**src/rtl/pw_pkg.sv**
```systemverilog
// Shared definitions for the password-sequence driver: state encoding,
// result codes, character width and buffer geometry.
package pw_pkg;

  localparam int CHAR_W    = 7;
  localparam int ADDR_W    = 4;
  localparam int DEPTH_DEF = 16;
  localparam int CNT_W     = 8;

  typedef enum logic [2:0] {
    ST_IDLE  = 3'd0,
    ST_SETUP = 3'd1,
    ST_ENTER = 3'd2,
    ST_GAP   = 3'd3,
    ST_WAIT  = 3'd4,
    ST_DONE  = 3'd5
  } state_t;

  typedef enum logic [1:0] {
    RES_TIMEOUT = 2'b00,
    RES_OPEN    = 2'b01,
    RES_WRONG   = 2'b10,
    RES_EARLY   = 2'b11
  } result_t;

  // Clamp a requested sequence length to the buffer depth.
  function automatic logic [4:0] clamp_len(input logic [4:0] req, input int depth);
    logic [4:0] lim;
    lim = 5'(depth);
    return (req > lim) ? lim : req;
  endfunction

endpackage

```
**src/rtl/pw_char_buf.sv**
```systemverilog
// DEPTH x CHAR_W character register file: one synchronous write port,
// one combinational read port, asynchronous clear.
module pw_char_buf
  import pw_pkg::*;
#(
  parameter int DEPTH = DEPTH_DEF
) (
  input  logic              clk,
  input  logic              reset_n,
  input  logic              we,
  input  logic [ADDR_W-1:0] waddr,
  input  logic [CHAR_W-1:0] wdata,
  input  logic [ADDR_W-1:0] raddr,
  output logic [CHAR_W-1:0] rdata
);

  logic [CHAR_W-1:0] mem [DEPTH];
  logic              waddr_ok;
  logic              raddr_ok;

  // Addresses beyond the populated depth are silently dropped.
  assign waddr_ok = ({1'b0, waddr} < 5'(DEPTH));
  assign raddr_ok = ({1'b0, raddr} < 5'(DEPTH));

  generate
    for (genvar gi = 0; gi < DEPTH; gi++) begin : g_ent
      logic [CHAR_W-1:0] ent_reg;

      always_ff @(posedge clk or negedge reset_n) begin
        if (!reset_n) begin
          ent_reg <= '0;
        end else if (we && waddr_ok && (waddr == ADDR_W'(gi))) begin
          ent_reg <= wdata;
        end
      end

      assign mem[gi] = ent_reg;
    end
  endgenerate

  assign rdata = raddr_ok ? mem[raddr] : '0;

endmodule

```
**src/rtl/pw_driver.sv**
```systemverilog
// Plays a stored character sequence into a lock FSM (char + enter strobe),
// then waits for the lock's open/wrong verdict or a timeout.
module pw_driver
  import pw_pkg::*;
#(
  parameter int DEPTH     = DEPTH_DEF,
  parameter int HOLD_CYC  = 4,
  parameter int ENTER_CYC = 2,
  parameter int GAP_CYC   = 4,
  parameter int TIMEOUT   = 200
) (
  input  logic              clk,
  input  logic              reset_n,
  input  logic              wr_en,
  input  logic [ADDR_W-1:0] wr_addr,
  input  logic [CHAR_W-1:0] wr_data,
  input  logic [4:0]        len,
  input  logic              start,
  input  logic              open_in,
  input  logic              wrong_in,
  output logic [CHAR_W-1:0] char_out,
  output logic              enter_out,
  output logic              busy,
  output logic              done,
  output logic [1:0]        result
);

  state_t            state_reg, state_next;
  logic [CNT_W-1:0]  cnt_reg, cnt_next;
  logic [ADDR_W-1:0] idx_reg, idx_next;
  logic [4:0]        len_reg, len_next;
  logic [CHAR_W-1:0] char_reg, char_next;
  result_t           result_reg, result_next;
  logic              enter_reg, busy_reg, done_reg;
  logic              load_char;
  logic              buf_we;
  logic [CHAR_W-1:0] buf_rdata;
  logic              last_char;

  // The buffer is only writable while no sequence is in flight.
  assign buf_we = wr_en && ((state_reg == ST_IDLE) || (state_reg == ST_DONE));

  pw_char_buf #(
    .DEPTH (DEPTH)
  ) u_buf (
    .clk     (clk),
    .reset_n (reset_n),
    .we      (buf_we),
    .waddr   (wr_addr),
    .wdata   (wr_data),
    .raddr   (idx_next),
    .rdata   (buf_rdata)
  );

  assign last_char = ({1'b0, idx_reg} == (len_reg - 5'd1));

  always_comb begin
    state_next  = state_reg;
    cnt_next    = cnt_reg;
    idx_next    = idx_reg;
    len_next    = len_reg;
    result_next = result_reg;
    load_char   = 1'b0;

    case (state_reg)
      ST_IDLE: begin
        if (start) begin
          cnt_next    = '0;
          result_next = RES_TIMEOUT;
          if (len == 5'd0) begin
            state_next = ST_WAIT;
          end else begin
            state_next = ST_SETUP;
            len_next   = clamp_len(len, DEPTH);
            idx_next   = '0;
            load_char  = 1'b1;
          end
        end
      end

      ST_SETUP: begin
        if (open_in) begin
          state_next  = ST_DONE;
          result_next = RES_EARLY;
        end else if (cnt_reg == CNT_W'(HOLD_CYC - 1)) begin
          state_next = ST_ENTER;
          cnt_next   = '0;
        end else begin
          cnt_next = cnt_reg + 1'b1;
        end
      end

      ST_ENTER: begin
        if (open_in) begin
          state_next  = ST_DONE;
          result_next = RES_EARLY;
        end else if (cnt_reg == CNT_W'(ENTER_CYC - 1)) begin
          state_next = ST_GAP;
          cnt_next   = '0;
        end else begin
          cnt_next = cnt_reg + 1'b1;
        end
      end

      ST_GAP: begin
        if (open_in) begin
          state_next  = ST_DONE;
          result_next = RES_EARLY;
        end else if (cnt_reg == CNT_W'(GAP_CYC - 1)) begin
          cnt_next = '0;
          if (last_char) begin
            state_next = ST_WAIT;
          end else begin
            state_next = ST_SETUP;
            idx_next   = idx_reg + 1'b1;
            load_char  = 1'b1;
          end
        end else begin
          cnt_next = cnt_reg + 1'b1;
        end
      end

      ST_WAIT: begin
        // open outranks wrong when both arrive together
        if (open_in) begin
          state_next  = ST_DONE;
          result_next = RES_OPEN;
        end else if (wrong_in) begin
          state_next  = ST_DONE;
          result_next = RES_WRONG;
        end else if (cnt_reg == CNT_W'(TIMEOUT)) begin
          state_next  = ST_DONE;
          result_next = RES_TIMEOUT;
        end else begin
          cnt_next = cnt_reg + 1'b1;
        end
      end

      ST_DONE: begin
        state_next = ST_IDLE;
        cnt_next   = '0;
      end

      default: begin
        state_next = ST_IDLE;
        cnt_next   = '0;
      end
    endcase

    char_next = load_char ? buf_rdata : char_reg;
  end

  // Outputs are registered from the next state so they align with the state register.
  always_ff @(posedge clk or negedge reset_n) begin
    if (!reset_n) begin
      state_reg  <= ST_IDLE;
      cnt_reg    <= '0;
      idx_reg    <= '0;
      len_reg    <= '0;
      char_reg   <= '0;
      result_reg <= RES_TIMEOUT;
      enter_reg  <= 1'b0;
      busy_reg   <= 1'b0;
      done_reg   <= 1'b0;
    end else begin
      state_reg  <= state_next;
      cnt_reg    <= cnt_next;
      idx_reg    <= idx_next;
      len_reg    <= len_next;
      char_reg   <= char_next;
      result_reg <= result_next;
      enter_reg  <= (state_next == ST_ENTER);
      busy_reg   <= (state_next != ST_IDLE);
      done_reg   <= (state_next == ST_DONE);
    end
  end

  assign char_out  = char_reg;
  assign enter_out = enter_reg;
  assign busy      = busy_reg;
  assign done      = done_reg;
  assign result    = result_reg;

endmodule

```
**config.mk**
```make
export PLATFORM = ihp-sg13g2
export DESIGN_NAME = pw_driver
export DESIGN_NICKNAME = d
export VERILOG_FILES = /design/src/rtl/pw_pkg.sv /design/src/rtl/pw_char_buf.sv /design/src/rtl/pw_driver.sv
export SDC_FILE = /design/constraint.sdc
export NUM_CORES = 1
export LEC_CHECK = 0
export CAP_MARGIN = 25
export CORE_ASPECT_RATIO = 0.6
export CORE_UTILIZATION = 30
export CTS_BUF_LIST = sg13g2_buf_8
export DETAILED_ROUTE_END_ITERATION = 6
export DONT_BUFFER_PORTS = 1
export GPL_ROUTABILITY_DRIVEN = 0
export PLACE_DENSITY = 0.56
export SYNTH_ARGS = -nofsm -noshare
export SYNTH_HDL_FRONTEND = slang
export SYNTH_SLANG_ARGS = --single-unit
```
**constraint.sdc**
```tcl
create_clock -name clk -period 1.8 [get_ports clk]
set_clock_uncertainty 0.15 [all_clocks]
set_input_delay 0.36 -clock clk [delete_from_list [all_inputs] [get_ports clk]]
set_output_delay 0.36 -clock clk [all_outputs]
set_load 0.01 [all_outputs]
```
==> metrics <==
# setup viols final=7; crit path time final=just under 2000 ps; Crit path required time=1820 ps; drt pass-1 iters=4; vias in the first global route=5741; register area share after synthesis=51.66%; Crit path top cell by count=o21ai_1; crit share post-route=109.0%; fin. max-slew vios=0; Hold Fails Final Rpt=0; Die H=200.3 µm; Max stage delay cell, worst path=or4_1; outcome=complete, but fails checks; Ys Warns=1; DR vias=5147; largest net degree at the start of global routing=145; grt Metal4 use=0%; DRC viols=0; CP peak stage delay=230 ps; max-fanout violation count=1; overall power=11.87 mW; Leak Pwr=slightly below 2000 nW; CP cell instances=or3_1 -> or4_1 -> nor4_2 -> o21ai_1 -> mux2_2 -> buf_8 -> buf_16 -> buf_1 -> mux2_1 -> o21ai_1 -> o21ai_1; Post-Route WL=27070 µm; RSZ-0062 raised after global routing=yes; Crit path max-delay family=simple AND/OR/NAND/NOR gates; core area=44710 µm²; maximum clock path buffer count=3; Synth area leaders=dfrbpq_1, mux2_1, o21ai_1, buf_1, nand2_1; Nets=801; vias per inst=6.491; Inst Count DP=712; DRT iter0 DRCs=190; FMAX=just over 0.5 GHz; crit path max fanout=8; Clock Tree Root=buf_8; drt wl/cell=roughly 34 µm; die area=~62000 µm²; IO Count=34; Synth cell types=36; post-synthesis net count=690; share of layout cells above drive strength 1=between 10% and 20%; CTS tree=built; Routed Antenna Nets=0; Metal3 Track Usage GR=11.94%; Synth area leader=dfrbpq_1; post-synth top area share=51.66%; gr busiest metal=Metal3; Crit path arrival time=between 1500 and 2000 ps; r2r startpoint=cnt_reg[4]; CTS buffer count=49; Max H-tree Level=5; Clock Latency Late Sink=310 ps; post-detail-place hpwl=just under 20000 µm; Setup crit start kind=flop; crit path capture type=flop; first-pass GRT wire length=40820 µm; final worst setup slack=-162.0 ps; initial antenna violation count=0; Crit. Startpoint=cnt_reg[4]; Worst-Margin Slew=about 260 ps; GR Overflow Total=0; gr usage total=under 10%; Layout Cells excl Fill=a little under 800; Buf+Inv Stages, Crit Path=3; max FFs per register=between 100 and 150; Tap Count=0; Inserted Diodes=0; clk slew on worst S/H paths=30 ps; PortBufs=0; worst vdd ir=12.27 mV; DIE WIDTH=~310 µm; post-synthesis register bit count=144; maxcap violations=0; critical path class=reg2reg; Post-Syn Area per Cell=20.44 µm²; Rows=43; Synth Instances=668; CTS Sinks=144; hold slack=22.62 ps; P&R area growth vs syn=14.49%; worst hold path class=in2async; setup TNS=-899.0 ps; Post-Syn Area=13660 µm²; Cell Pwr Density=~760 nW/µm²; Relative slew margins=89.74%; Metal2 usage in global routing=10.96%; Filler cells=approximately 2800; failing checks=fanout limit, setup timing; Initial Util=between 30% and 40%
## cell usage after synthesis, drive strengths merged
master  instances
mux2          175
nand2          34
nor4            7
nand3          15
nand4           2
a21oi          19
or3             4
nand2b         20
xor2            4
nor2b          15
or2             4
mux4            2
dfrbpq        144
and2            8
and4            6
buf            63
a21o            4
o21ai          49
nand3b          3
xnor2           1
a221oi          3
inv            14
or4             2
nor2           33
a22oi          13
and3           14
nor3           10
## cell usage in the layout (no fill, tap or decap), drive strengths merged, types with 4 or more instances in the layout
master and instances:
o21ai 49, buf 167, and4 6, nand2 34
nor2b 15, a22oi 13, nor2 33, nor3 10
mux2 175, or3 4, nor4 7, or2 4
dfrbpq 144, inv 30, nand3 15, dlygate4sd3 5
nand2b 20, and3 14, and2 8, a21o 4
a21oi 19, xor2 4
## per-stage QoR
step                utilization, %  setup slack [ps]  area [µm²]
floorplan                        -            -128.4       13660
global placement             31.55            -261.6       14100
detailed placement           31.55            -361.3       14100
CTS                          34.60            -179.1       15470
global route                 34.98            -330.5       15640
finish                       34.98            -162.0       15640
## worst paths after layout
kind,end,depth (start not counted),slack (ps)
worst min register to register,len_reg[2],2,160
worst max-delay path,char_out[3],11,-160
max in group asynchronous,u_buf.g_ent[5].ent_reg[5],0,1320
worst min-delay path,u_buf.g_ent[4].ent_reg[5],0,20
worst max register to register,char_out[3],11,-160
min in group clk,u_buf.g_ent[9].ent_reg[0],1,30
## routing by layer
metal,routed length [µm],up-vias
Metal5,0,-
Metal4,119,0
Metal3,15400,35
Metal2,11550,2408
Metal1,-,2704
## cells by family after synthesis
group | share of synthesized area (%)
compound gates | 6.241
xor+xnor | 0.5314
buf+inv | 5.607
flops | 51.66
mux | 23.81
simple gates | 12.16
## where the power goes
group	switching (mW)	internal, mW	total, mW
Sequential	0.554	6.12	6.67
Combinational	0.864	1.26	2.12
Clock	1.06	2.02	3.08
## repair_timing
action | 4_1_cts | 5_1_grt
setup endpoints to repair | 14 | 72
hold buffers | 2 | 3
resized for setup | 15 | 15
hold endpoints to repair | 3 | 3
pin swaps | 18 | 11
setup buffers | 4 | 7
## area by class of cell
type	instances	area (µm²)	share of cell area (%)
Clock inverter	16	87.09	0.5570
Multi-Input combinational cell	447	5870	37.54
Inverter	14	88.91	0.5686
Clock buffer	49	1156	7.391
Sequential cell	144	7063	45.17
Timing Repair Buffer	123	1372	8.772
Power figures use the tool's default switching activity.
